[src/rtl/serial_alu_seq.sv]
// Bit-serial ALU sequencer: walks one external 1-bit ALU slice across WIDTH bits,
// LSB first, chaining the carry through a register and collecting result bits.
//
// state  | meaning
// S_IDLE | waiting for start; outputs hold last result
// S_RUN  | one operand bit per clock through the slice, bit index = cnt
// S_DONE | single-cycle done pulse; result and flags valid
module serial_alu_seq #(
    parameter int WIDTH = 8
) (
    input  logic             clk,
    input  logic             rst,
    input  logic             start,
    input  logic [WIDTH-1:0] a,
    input  logic [WIDTH-1:0] b,
    input  logic [2:0]       func,
    output logic             busy,
    output logic             done,
    output logic [WIDTH-1:0] result,
    output logic             c_out,
    output logic             ovf,
    output logic             zero,
    output logic             slice_a,
    output logic             slice_b,
    output logic             slice_sa,
    output logic             slice_sb,
    output logic             slice_cin,
    output logic [1:0]       slice_op,
    output logic             slice_sm,
    input  logic             slice_res,
    input  logic             slice_cout
);

    localparam int CW = (WIDTH > 2) ? $clog2(WIDTH) : 1;
    localparam logic [CW-1:0] LAST = CW'(WIDTH - 1);

    localparam logic [2:0] F_AND   = 3'b000;
    localparam logic [2:0] F_OR    = 3'b001;
    localparam logic [2:0] F_ADD   = 3'b010;
    localparam logic [2:0] F_SUB   = 3'b011;
    localparam logic [2:0] F_NOR   = 3'b100;
    localparam logic [2:0] F_NAND  = 3'b101;
    localparam logic [2:0] F_SLT   = 3'b110;
    localparam logic [2:0] F_PASSB = 3'b111;

    typedef enum logic [1:0] {S_IDLE, S_RUN, S_DONE} state_t;

    state_t           state, state_nxt;
    logic [WIDTH-1:0] a_q, b_q, shift_q, fin_res;
    logic [2:0]       func_q;
    logic [CW-1:0]    cnt;
    logic             carry_q;
    logic             ovf_raw;
    logic             last_bit;

    assign last_bit = (cnt == LAST);

    // State register
    always_ff @(posedge clk) begin
        if (rst) state <= S_IDLE;
        else     state <= state_nxt;
    end

    // Next state, status outputs and slice controls (registered state only)
    always_comb begin
        state_nxt = state;
        busy      = 1'b0;
        done      = 1'b0;
        slice_a   = 1'b0;
        slice_b   = 1'b0;
        slice_sa  = 1'b0;
        slice_sb  = 1'b0;
        slice_cin = 1'b0;
        slice_op  = 2'b00;
        slice_sm  = 1'b0;
        case (state)
            S_IDLE: if (start) state_nxt = S_RUN;
            S_RUN: begin
                busy      = 1'b1;
                slice_a   = a_q[cnt];
                slice_b   = b_q[cnt];
                slice_cin = carry_q;
                case (func_q)
                    F_AND:   slice_op = 2'b00;
                    F_OR:    slice_op = 2'b01;
                    F_ADD:   slice_op = 2'b10;
                    F_SUB, F_SLT: begin
                        slice_op = 2'b10;
                        slice_sb = 1'b1;
                    end
                    F_NOR: begin
                        slice_op = 2'b00;
                        slice_sa = 1'b1;
                        slice_sb = 1'b1;
                    end
                    F_NAND: begin
                        slice_op = 2'b01;
                        slice_sa = 1'b1;
                        slice_sb = 1'b1;
                    end
                    F_PASSB: begin
                        slice_op = 2'b11;
                        slice_sm = b_q[cnt];
                    end
                    default: slice_op = 2'b00;
                endcase
                if (last_bit) state_nxt = S_DONE;
            end
            S_DONE: begin
                done      = 1'b1;
                state_nxt = S_IDLE;
            end
            default: state_nxt = S_IDLE;
        endcase
    end

    // Final result assembly from the MSB slice output; SLT collapses to sign^ovf
    always_comb begin
        ovf_raw = carry_q ^ slice_cout;
        fin_res = {slice_res, shift_q[WIDTH-2:0]};
        if (func_q == F_SLT) fin_res = {{(WIDTH-1){1'b0}}, slice_res ^ ovf_raw};
    end

    // Operand latch, bit counter, carry chain, shift register and flags
    always_ff @(posedge clk) begin
        if (rst) begin
            a_q     <= '0;
            b_q     <= '0;
            func_q  <= '0;
            cnt     <= '0;
            carry_q <= 1'b0;
            shift_q <= '0;
            result  <= '0;
            c_out   <= 1'b0;
            ovf     <= 1'b0;
            zero    <= 1'b1;
        end else begin
            case (state)
                S_IDLE: if (start) begin
                    a_q     <= a;
                    b_q     <= b;
                    func_q  <= func;
                    cnt     <= '0;
                    shift_q <= '0;
                    carry_q <= (func == F_SUB) || (func == F_SLT);
                end
                S_RUN: begin
                    shift_q[cnt] <= slice_res;
                    carry_q      <= slice_cout;
                    cnt          <= cnt + 1'b1;
                    if (last_bit) begin
                        result <= fin_res;
                        c_out  <= (func_q == F_ADD) || (func_q == F_SUB) || (func_q == F_SLT)
                                  ? slice_cout : 1'b0;
                        ovf    <= (func_q == F_ADD) || (func_q == F_SUB) ? ovf_raw : 1'b0;
                        zero   <= (fin_res == '0);
                    end
                end
                default: ;
            endcase
        end
    end

endmodule

[config.mk]
export PLATFORM = asap7
export DESIGN_NAME = serial_alu_seq
export DESIGN_NICKNAME = d
export VERILOG_FILES = /design/src/rtl/serial_alu_seq.sv
export SDC_FILE = /design/constraint.sdc
export NUM_CORES = 1
export LEC_CHECK = 0
export ABC_AREA = 1
export BUFFER_PORTS_ARGS = -buffer_cell BUFx2_ASAP7_75t_R
export CORE_UTILIZATION = 45
export CORNER = TC
export CTS_BUF_LIST = BUFx2_ASAP7_75t_R BUFx4_ASAP7_75t_R BUFx8_ASAP7_75t_R
export DETAILED_ROUTE_END_ITERATION = 16
export PLACE_DENSITY_LB_ADDON = 0.15
export REMOVE_ABC_BUFFERS = 1
export SKIP_LAST_GASP = 1
export SYNTH_ARGS = -nofsm -noshare
export SYNTH_HDL_FRONTEND = slang
export SYNTH_SLANG_ARGS = --single-unit
[constraint.sdc]
# times in ps, capacitances in fF
create_clock -name clk -period 300 [get_ports clk]
set_input_delay 15 -clock clk [delete_from_list [all_inputs] [get_ports clk]]
set_output_delay 15 -clock clk [all_outputs]
set_load 0.5 [all_outputs]
# After elaboration in Yosys (flattened, before gate mapping)
# Index checks and enable logic that the tools add are counted.
# W data, S select, Z words.
op_classes:
  eq_ne: 14
  muxes: 32
  add_sub_neg: 1
  mul: 0
  shift: 0
  n_reduce_logical: 17
  bitwise_logic: 2
  n_lt_le_gt_ge: 2
  div_mod_pow: 0
ops:
  columns: ["cell", "n"]
  rows:
  - ["$eq A3 B3 Y1 const B", 6]
  - ["$mux W1", 17]
  - ["$mux W8", 2]
  - ["$pmux W8 S2", 1]
  - ["$eq A3 B2 Y1 const B", 3]
  - ["$bwmux W8", 1]
  - ["$logic_not A8 Y1", 1]
  - ["$pmux W2 S4", 1]
  - ["$reduce_and A2 Y1", 4]
  - ["$bmux W1 S3", 2]
  - ["$mux W2", 3]
  - ["$pmux W3 S2", 1]
  - ["$reduce_or A2 Y1", 3]
  - ["$lt A3 B4 Y1 const B", 1]
  - ["$ne A2 B2 Y1 const B", 2]
  - ["$pmux W2 S2", 1]
  - ["$reduce_or A4 Y1", 1]
  - ["$add A3 B1 Y3 const B", 1]
  - ["$demux W1 S3", 1]
  - ["$eq A3 B1 Y1 const B", 1]
  - ["$ge A3 B1 Y1 const B", 1]
  - ["$logic_not A3 Y1", 1]
  - ["$logic_or A1 B1 Y1", 3]
  - ["$mux W3", 1]
  - ["other kinds (8)", 9]
word_totals:
  reg_bits: 44
  latch_bits: 0
  mem_bits_ro: 0
  in_bits: 24
  n_memories: 0
  out_inout_bits: 21
  ramBits: 0
  elab_cells: 79

# Longest topological paths before layout
# Gate-level depths: netlist of the first run.
depth:
  ltp_word: 6
  mapped_depth: 8
  mapped_depth_nobuf: 7

# Worst setup path before layout of the first run
# Ideal clock, no wire load.
synth_timing:
  path_type: "register to register"
  from: "register cnt[2]"
  to: "register ovf"
  slack_ps: 73.7
  setup_ps: 20.6
  synth_period_minus_slack_ps: 226.3
  required_ps: 279.4
  path_stages_with_launch: 7
  path_buffers: 1
  t_arrival_ps: 205.7
  cell_sequence: "DFFHQNx1 > INVx1 > NAND2x2 > NOR2x2 > BUFx6f > OR3x1 > OAI21x1"
synth_via:
  elab_chain_cells: 2
synth_lines:
  columns: ["element", "line", "rtl"]
  rows:
  - ["from (decl)", "51", "logic [CW-1:0] cnt;"]
  - ["from (signal assigned)", "150", "cnt <= cnt + 1'b1;"]
  - ["$eq A3 B3 Y1", "56", "assign last_bit = (cnt == LAST);"]
  - ["$reduce_and A2 Y1 (no source line)", null, null]
  - ["to (signal assigned)", "155", "ovf <= (func_q == F_ADD) || (func_q == F_SUB) ? ovf_raw : 1'b0;"]
  - ["to (decl)", "21", "output logic ovf,"]
# Every way passes these cells.
# A chain may end at the register's enable or synchronous reset.

# Worst setup path in the final report of the first run
layout_timing:
  from: "register state[0]"
  to: "output slice_b"
layout_via:
  elab_chain_cells: 2
layout_lines:
  columns: ["element", "line", "rtl"]
  rows:
  - ["from (decl)", "48", "state_t state, state_nxt;"]
  - ["from (signal assigned)", "61", "else state <= state_nxt;"]
  - ["$eq A2 B1 Y1", "76", "case (state)"]
  - ["$mux W1", "76", null]
  - ["to (decl)", "24", "output logic slice_b,"]
# Every way passes these cells.

==> impl_metrics.json, run 1 <==
{
  "outcome": "finished clean",
  "port_buffers": 44,
  "finalCritPeriodShare_pct": 95.9,
  "vias": 2444,
  "required_ps": 285,
  "coreArea_um2": 70.5,
  "power_frac_seq_pct": 54.1,
  "ios": 45,
  "grt_util_all_layers_pct": 7.26,
  "first_iter_violations": 44,
  "clk_path_buf_depth": 2,
  "crit_path_start_kind": "register",
  "rrSetupSlack_ps": 49,
  "grt_max_degree": 25,
  "gp_routability_congestion": 0.533,
  "top_layer_used": "M5",
  "layout_common_cells": "92 x BUFx2, 47 x OA21x2, 41 x DFFHQNx1",
  "final_common_cell": "BUFx2",
  "via_per_inst": 5.99,
  "cp_cell_sequence": "INVx2 > NAND2x2 > NOR2x1 > OAI21x1 > NAND2x1 > BUFx2",
  "dp_slack_ps": 44.1,
  "synth_ff_type": "DFFHQNx1",
  "synth_cell_types": 25,
  "r2r_cells": 5,
  "cts-root-buf": "BUFx2",
  "antenna_left": 0,
  "syn_inst": 260,
  "end_kind": "primary output",
  "final.setup.tns_ps": 0,
  "finalMaxSlewViolations": 0,
  "synthesis.area_um2": 32.4,
  "fin_ws_ps": 12.3,
  "async_flop_share_pct": 0,
  "crit-reg2reg-launch": "cnt[2]",
  "htree_levels": 2,
  "critical-path-max-stage-delay_ps": 74,
  "yosysWarningCount": 1,
  "arrival_ps": 273,
  "r2r_end": "result[5]",
  "ys_seq_area_share_pct": 38.8,
  "hold_path.class": "primary input to register",
  "ys_ff_latch": 43,
  "power_density_mw_per_mm2": 8380,
  "combPwrFrac_pct": 21.3,
  "grt_overflow_total": 0,
  "cts_tree": "built",
  "switching_share_pct": 27.9,
  "die_x_um": 10.5,
  "clockPowerShare_pct": 24.6,
  "routed-wl-m3_um": 305,
  "crit_path_top_delay_cell": "DFFHQNx1",
  "die_area_um2": 110,
  "initial_core_util_pct": 45.9,
  "fin_nets": 370,
  "syn_area_per_cell_um2": 0.124,
  "fmax_mhz": 3480,
  "post-route-min-period_ps": 288,
  "dp_hpwl_um": 444,
  "relSlewSlack_pct": 69.3,
  "remaining_drc_errors": 0,
  "clock-sinks": 43,
  "wire_per_inst_um": 1.51,
  "crit_cells": 6,
  "routed_wl_um": 618,
  "core.rowCount": 31,
  "grt_pass1_vias": 2357,
  "worst_slew_pin_slew_ps": 98.2,
  "critPathKind": "register to primary output",
  "final_layout_size_suffix_gt1_share_pct": 50.0,
  "grt_pass1_wl_mm": 1.04,
  "clk_pin_slew_ps": 40,
  "setup_violations": 0,
  "wl_m4_um": 54,
  "p_sw_mw": 0.0947,
  "hold_viol": 0,
  "syn2layout_area_growth_pct": 25.1,
  "die_height_um": 10.5,
  "cpLargestDelayFamily": "simple AND/OR/NAND/NOR gates",
  "endpoint": "slice_b",
  "path_max_fanout": 9,
  "rsz0062_at_grt": "no",
  "cp-startpoint": "state[0]",
  "dr.pass1.iters": 2,
  "num_antenna_cells": 0,
  "p_int_mw": 0.245,
  "cp_num_buf_inv": 2,
  "drv_cap": 0,
  "drt-m2-wl_um": 242,
  "cellLeakagePower_nw": 36.4,
  "worstSkewPairLatency_ps": 55,
  "fin_skew_ps": 5.35,
  "cts_buffers": 5,
  "ir_worst_vdd_mv": 1.95
}
-- how the worst min path moves through the flow --
| stage | from | end | depth (start not counted) |
|---|---|---|---|
| floorplan | rst | shift_q[2] | 1 |
| global placement | a[4] | a_q[4] | 2 |
| detailed placement | a[7] | a_q[7] | 2 |
| CTS | b[5] | b_q[5] | 3 |
| global route | b[4] | b_q[4] | 3 |
| finish | b[4] | b_q[4] | 3 |
-- per-layer routing --
| layer | track usage (%) | vias up |
|---|---|---|
| M1 | - | 1033 |
| M2 | 14.8 | 1290 |
| M3 | 15.3 | 101 |
| M4 | 3.12 | 20 |
| M5 | 1.95 | 0 |
| M6 | 0 | 0 |
| M7 | 0 | - |
-- power groups by stage --
stage	Clock (mW)	Sequential [mW]	Combinational, mW
after floorplan	0	0.191	0.0474
after global placement	0	0.192	0.0617
after detailed placement	0	0.192	0.0618
after CTS	0.0840	0.184	0.0716
after global routing	0.0892	0.184	0.0762
final	0.0836	0.184	0.0722
-- tightest hold or removal path: cells and delay by family --
family / cells / cell delay, ps
AO/OA/AOI/OAI: 1 / 30
buffers and inverters: 2 / 32
-- state kept, by name, summed over array words and instances, names as in the netlist --
name,count
a_q,8
b_q,8
result,8
shift_q,7
cnt,3
func_q,3
state,2
c_out,1
carry_q,1
ovf,1
zero,1
-- stage by stage --
stage | hold slack (ps) | utilization, % | total power [mW] | cells | area, um^2
6_report | 3.73 | 57.4 | 0.339 | 408 | 40.5
5_1_grt | 0.264 | 57.4 | 0.350 | 408 | 40.5
4_1_cts | 1.98 | 57.0 | 0.339 | 405 | 40.2
3_5_place_dp | 42.4 | 51.9 | 0.253 | 357 | 36.6
3_3_place_gp | 42.2 | 51.9 | 0.253 | 357 | 36.6
2_1_floorplan | 9.71 | - | 0.238 | 248 | 31.3
-- cells by family (layout without fill, tap and decap cells) --
logic type             after synthesis  in the layout  share of synthesized area [%]
flip-flops                          43             43                           38.8
AO/OA/AOI/OAI                      102            102                           33.9
XOR/XNOR                             3              3                           1.49
buffers and inverters               56            142                           9.42
AND/OR/NAND/NOR                     56             56                           16.4
-- cell usage after synthesis (2+ instances only) --
library cell   n  area share [%]
OA21x2        47              15
DFFHQNx1      43              39
INVx1         39             5.3
NOR2x1        17             4.6
AO21x1        14             3.8
OAI21x1       14             5.0
NAND2x1       13             3.5
AOI21x1       12             4.3
AND3x1         8             2.2
BUFx2          8             1.8
OA211x2        8             2.9
OR3x1          6             1.6
INVx2          5            0.90
AO22x1         4             1.6
OR4x1          4             1.3
NAND2x2        3             1.4
NOR2x2         3             1.4
AND2x2         2            0.54
BUFx3          2            0.54
BUFx6f         2            0.90
XOR2x2         2            0.99
-- layout make-up --
| cell class | instances | area (um^2) |
|---|---|---|
| well taps | 62 | 1.81 |
| multi-input cells | 161 | 16.8 |
| flip-flops and latches | 43 | 12.6 |
| fillers | 405 | 30.0 |
| clock inverters | 1 | 0.0583 |
| inverters | 44 | 2.00 |
| clock buffers | 6 | 0.539 |
| repair buffers | 91 | 6.69 |
-- timing repair --
| action | 4_1_cts | 5_1_grt |
|---|---|---|
| gates resized for setup | 1 | 2 |
| hold endpoints to repair | 29 | 3 |
| setup endpoints to repair | 3 | 3 |
| hold buffers | 40 | 3 |
| pin swaps | 0 | 0 |
| setup buffers | 1 | 0 |
Power figures use the tool's default switching activity.
==> run 2, diff against run 1 <==
--- a/config.mk
+++ b/config.mk
@@ -7,6 +7,7 @@
 export LEC_CHECK = 0
 export ABC_AREA = 1
 export BUFFER_PORTS_ARGS = -buffer_cell BUFx2_ASAP7_75t_R
+export CORE_ASPECT_RATIO = 1.25
 export CORE_UTILIZATION = 45
 export CORNER = TC
 export CTS_BUF_LIST = BUFx2_ASAP7_75t_R BUFx4_ASAP7_75t_R BUFx8_ASAP7_75t_R
@@ -17,3 +18,4 @@
 export SYNTH_ARGS = -nofsm -noshare
 export SYNTH_HDL_FRONTEND = slang
 export SYNTH_SLANG_ARGS = --single-unit
+export TNS_END_PERCENT = 20
==> run 2 against run 1 <==
  * Die area rose by 0.18%
  * Sequential share of layout area down 0.23 points
  * Setup slack lost 8.3 ps
  * Total power decreased by 2.3%
  * Critical path depth is 1 higher
  * Largest power group unchanged
  * Clock skew increased by 0.73 ps
  * Clock power down 9.1%
  * Design area rose by 0.50%
  * Via count down 0.86%
  * Combinational power about the same
  * Worst hold slack gained 0.14 ps
  * First-iteration DRC count shrank 18%
  * Critical path type unchanged
==> impl_metrics.json, run 2 (synthesized netlist as in run 1, its figures left out) <==
{
  "grt_util_all_layers_pct": 7.00,
  "arrival_ps": 281,
  "reg.largest.list": "a_q (8), b_q (8), result (8)",
  "placed_area_um2": 36.8,
  "htree_levels": 2,
  "remaining_drc_errors": 0,
  "hold_viol": 0,
  "grt_overflow_total": 0,
  "fin_nets": 372,
  "initial_core_util_pct": 47.0,
  "grt_pass1_wl_mm": 1.01,
  "crit_path_top_delay_cell": "DFFHQNx1",
  "routed_wl_um": 603,
  "die_x_um": 9.58,
  "core.rowCount": 34,
  "ios": 45,
  "grt_max_degree": 36,
  "path_max_fanout": 8,
  "worst_slew_pin_slew_ps": 95.8,
  "hold_path.class": "primary input to register",
  "clk_path_buf_depth": 2,
  "via_per_inst": 5.82,
  "worstSkewPairLatency_ps": 55,
  "rsz0062_at_grt": "yes",
  "placed_cells": 364,
  "stdcell_count": 416,
  "vias": 2423,
  "cts_buffers": 5,
  "relSlewSlack_pct": 70.1,
  "wire_per_inst_um": 1.45,
  "finalMaxSlewViolations": 0,
  "gp_routability_congestion": 0.531,
  "coreArea_um2": 68.9,
  "ir_worst_vdd_mv": 1.93,
  "critPathKind": "register to primary output",
  "syn2layout_area_growth_pct": 25.8,
  "port_buffers": 44,
  "fillers": 385,
  "layout_common_cells": "95 x BUFx2, 47 x OA21x2, 43 x DFFHQNx1",
  "fin_ws_ps": 3.96,
  "cellLeakagePower_nw": 36.4,
  "finalCritPeriodShare_pct": 98.7,
  "die_area_um2": 110,
  "critical-path-max-stage-delay_ps": 69,
  "outcome": "finished clean",
  "clk_pin_slew_ps": 40,
  "cp_cell_sequence": "BUFx3 > INVx2 > NOR2x1 > AO22x1 > OAI21x1 > AOI21x1 > BUFx2",
  "fin_skew_ps": 6.07,
  "end_kind": "primary output",
  "crit_path_start_kind": "register",
  "final_common_cell": "BUFx2",
  "power_density_mw_per_mm2": 8150,
  "post-route-min-period_ps": 296,
  "dr.pass1.iters": 2,
  "final_layout_size_suffix_gt1_share_pct": 49.7,
  "antenna_left": 0,
  "dp_slack_ps": 53.9,
  "cts_tree": "built",
  "drv_cap": 0,
  "required_ps": 285,
  "setup_violations": 0,
  "num_antenna_cells": 0,
  "power_mw": 0.332,
  "fmax_mhz": 3380,
  "clock-sinks": 43,
  "final_design_area_no_fill_um2": 40.7,
  "first_iter_violations": 36,
  "dp_hpwl_um": 443,
  "cts-root-buf": "BUFx2",
  "die_height_um": 11.5,
  "grt_pass1_vias": 2398
}
-- run 2: changes by cell type in the layout (fill, tap and decap cells not counted) --
cell      before  now
DFFHQNx2       2    0
BUFx2         92   95
BUFx8          1    0
DFFHQNx1      41   43
INVx3          0    1
INVx2          6    5
-- run 2: area by class of cell --
type                       count  area (um^2)  area share [%]
multi-input combinational    161         16.8            41.3
sequential                    43         12.5            30.8
clock buffer                   6        0.437            1.07
inverter                      44         2.00            4.91
tap                           68         1.98            4.87
clock inverter                 1       0.0729           0.179
timing repair buffer          93         6.84            16.8
-- run 2: metrics by stage --
step           util (%)  hold WS, ps  TNS, ps
2_1_floorplan         -         9.71        0
3_3_place_gp       53.5         42.3        0
3_5_place_dp       53.5         42.5        0
4_1_cts            58.5        0.992        0
5_1_grt            59.1         3.62    -14.6
6_report           59.1         3.87        0
-- run 2: critical path: cells and delay by family, from the launching register on --
| kind | cells | cell delay (ps) |
|---|---|---|
| flip-flops | 1 | 69 |
| AND/OR/NAND/NOR | 1 | 20 |
| buffers and inverters | 3 | 65 |
| AO/OA/AOI/OAI | 3 | 71 |
-- run 2: path summary, 6_finish.rpt --
kind,startpoint,to,slack (ps),depth (start not counted)
worst max-delay path,cnt[0],slice_sm,4,7
worst min-delay path,func[1],carry_q,4,5
worst min register to register,result[7],result[7],51,1
worst max register to register,cnt[2],result[1],51,5
-- run 2: metal layers --
metal	GRT usage [%]	up-vias	wire, um
M1	-	1037	-
M2	14.5	1276	225
M3	14.6	88	306
M4	2.94	22	49
M5	2.10	0	21
M6	0	0	0
M7	0	-	0
-- run 2: what timing repair did --
| item | CTS | global route |
|---|---|---|
| setup buffers | 0 | 0 |
| setup endpoints to repair | 0 | 3 |
| endpoints found under the hold margin | 29 | 4 |
| hold buffers | 41 | 4 |
| resized for setup | 0 | 1 |
-- run 2: report_power, final --
part	internal [mW]	total, mW	switching (mW)
sequential	0.178	0.183	0.00558
clock	0.0218	0.0760	0.0543
combinational	0.0380	0.0722	0.0342
==> run 3, diff against run 2 <==
--- a/config.mk
+++ b/config.mk
@@ -6,6 +6,7 @@
 export NUM_CORES = 1
 export LEC_CHECK = 0
 export ABC_AREA = 1
+export ABC_CLOCK_PERIOD_IN_PS = 260
 export BUFFER_PORTS_ARGS = -buffer_cell BUFx2_ASAP7_75t_R
 export CORE_ASPECT_RATIO = 1.25
 export CORE_UTILIZATION = 45
==> constraint.sdc (replaced) <==
# times in ps, capacitances in fF
create_clock -name clk -period 260 [get_ports clk]
set_input_delay 13 -clock clk [delete_from_list [all_inputs] [get_ports clk]]
set_output_delay 13 -clock clk [all_outputs]
set_load 0.5 [all_outputs]
==> run 3 against run 2 <==
  * The flow now finishes with violations (setup timing)
  * Non-clock buffer count up 10
  * Wire length rose by 4.1%
  * First-iteration DRC count is 14% lower
  * Worst hold slack lost 0.59 ps
  * Flip-flop and latch count unchanged
  * Combinational power up 21%
  * Setup slack worse by 10 ps
  * Critical path type unchanged
  * Critical endpoint is now slice_a
  * Largest cell class unchanged
  * Largest power group unchanged
  * Highest routed layer unchanged
==> impl_metrics.json, run 3 (synthesized netlist as in run 1, its figures left out) <==
{
  "outcome": "finished with violations",
  "violations": "setup timing",
  "clock-sinks": 43,
  "crit_path_start_kind": "register",
  "arrival_ps": 253,
  "required_ps": 247,
  "finalMaxSlewViolations": 0,
  "via_per_inst": 5.87,
  "fin_skew_ps": 4.61,
  "clk_pin_slew_ps": 39,
  "worstSkewPairLatency_ps": 54,
  "vias": 2508,
  "drv_cap": 0,
  "final_common_cell": "BUFx2",
  "p_int_mw": 0.301,
  "path_max_fanout": 8,
  "htree_levels": 2,
  "relSlewSlack_pct": 71.6,
  "die_height_um": 11.5,
  "clockPowerShare_pct": 26.9,
  "setup_violations": 6,
  "final.setup.tns_ps": -20.7,
  "fin_ws_ps": -6.19,
  "hold_viol": 0,
  "m2_usage_pct": 14.4,
  "fmax_mhz": 3760,
  "use_m3_pct": 15.9,
  "antenna_left": 0,
  "power_frac_seq_pct": 51.7,
  "drt-m2-wl_um": 235,
  "grt_pass1_vias": 2392,
  "cts-root-buf": "BUFx2",
  "gp_routability_congestion": 0.545,
  "combPwrFrac_pct": 21.4,
  "core.rowCount": 34,
  "fillers": 398,
  "critPathKind": "register to primary output",
  "routed_wl_um": 628,
  "coreArea_um2": 68.9,
  "ir_worst_vdd_mv": 2.55,
  "p_sw_mw": 0.109,
  "ios": 45,
  "grt_max_degree": 36,
  "syn2layout_area_growth_pct": 29.9,
  "post-route-min-period_ps": 266,
  "cellLeakagePower_nw": 39.1,
  "reg.largest.list": "a_q (8), b_q (8), result (8)",
  "layout_common_cells": "94 x BUFx2, 47 x OA21x2, 40 x DFFHQNx1",
  "grt_util_all_layers_pct": 7.32,
  "rsz0062_at_grt": "yes",
  "placed_area_um2": 37.2,
  "die_x_um": 9.58,
  "initial_core_util_pct": 47.0,
  "num_antenna_cells": 0,
  "die_area_um2": 110,
  "hold_path.class": "primary input to register",
  "cts_tree": "built",
  "grt_use_m4_pct": 2.83,
  "wl_m4_um": 49,
  "final_layout_size_suffix_gt1_share_pct": 53.2,
  "wire_per_inst_um": 1.47,
  "finalCritPeriodShare_pct": 102,
  "grt_overflow_total": 0,
  "first_iter_violations": 31,
  "worst_slew_pin_slew_ps": 90.8,
  "dr.pass1.iters": 3,
  "remaining_drc_errors": 0,
  "routed-wl-m3_um": 320,
  "switching_share_pct": 26.5,
  "port_buffers": 44,
  "dp_hpwl_um": 450,
  "end_kind": "primary output",
  "clk_path_buf_depth": 2,
  "power_density_mw_per_mm2": 9740,
  "final_design_area_no_fill_um2": 42.0,
  "top_usage_layer": "M3",
  "cts_buffers": 5,
  "fin_nets": 382,
  "grt_pass1_wl_mm": 1.04
}
run 3: cell count changes in the layout (fill, tap and decap cells not counted), moves of 2 or more:
cell,change
AO22x1,-2
AO22x2,+2
BUFx3,+11
BUFx8,+2
DFFHQNx1,-3
DFFHQNx2,+3
run 3: worst max-delay path, stage by stage (launching register included):
cell and delay [ps]:
DFFHQNx2 79, INVx2 19, BUFx3 28, OA21x2 26
OAI21x1 11, NAND2x1 15, BUFx2 19
run 3: cell type report:
class                      count  area (um^2)  area share, %
multi-input combinational    161         16.9           40.2
timing repair buffer         103         7.73           18.4
sequential                    43         12.6           29.9
clock buffer                   8        0.787           1.87
tap                           68         1.98           4.72
inverter                      44         2.03           4.82
run 3: stage by stage:
stage / worst slack (ps) / hold WS (ps) / instances / util [%] / total power, mW
after floorplan: -32.3 / 7.71 / 248 / - / 0.275
after global placement: 28.4 / 40.4 / 368 / 54.0 / 0.293
after detailed placement: 21.2 / 40.4 / 368 / 54.0 / 0.294
after CTS: -6.51 / 0.159 / 423 / 60.5 / 0.409
after global routing: -15.7 / 2.48 / 427 / 61.0 / 0.421
final: -6.19 / 3.28 / 427 / 61.0 / 0.409
run 3: power by group through the flow:
stage | combinational, mW | clock [mW] | sequential, mW
after detailed placement | 0.0734 | 0 | 0.220
after global routing | 0.0922 | 0.117 | 0.212
after global placement | 0.0731 | 0 | 0.220
final | 0.0875 | 0.110 | 0.212
after floorplan | 0.0546 | 0 | 0.220
after CTS | 0.0866 | 0.111 | 0.212
run 3: repair_timing:
item / 4_1_cts / 5_1_grt
hold buffers: 41 / 4
resized for setup: 9 / 1
endpoints found under the setup margin: 6 / 12
setup buffers: 7 / 0
pin swaps: 6 / 4
hold endpoints to repair: 31 / 4
run 3: final timing paths:
check	from	end	slack, ps	depth (start not counted)
max	cnt[0]	slice_a	-6	6
min	rst	result[7]	3	4
max reg2reg	cnt[1]	zero	-2	8
min reg2reg	result[7]	result[7]	51	1
run 3: layer usage:
| metal | vias up | part of all wire [%] |
|---|---|---|
| M7 | - | 0 |
| M6 | 0 | 0 |
| M5 | 0 | 3.5 |
| M4 | 22 | 7.8 |
| M3 | 113 | 51 |
| M2 | 1315 | 37 |
| M1 | 1058 | - |
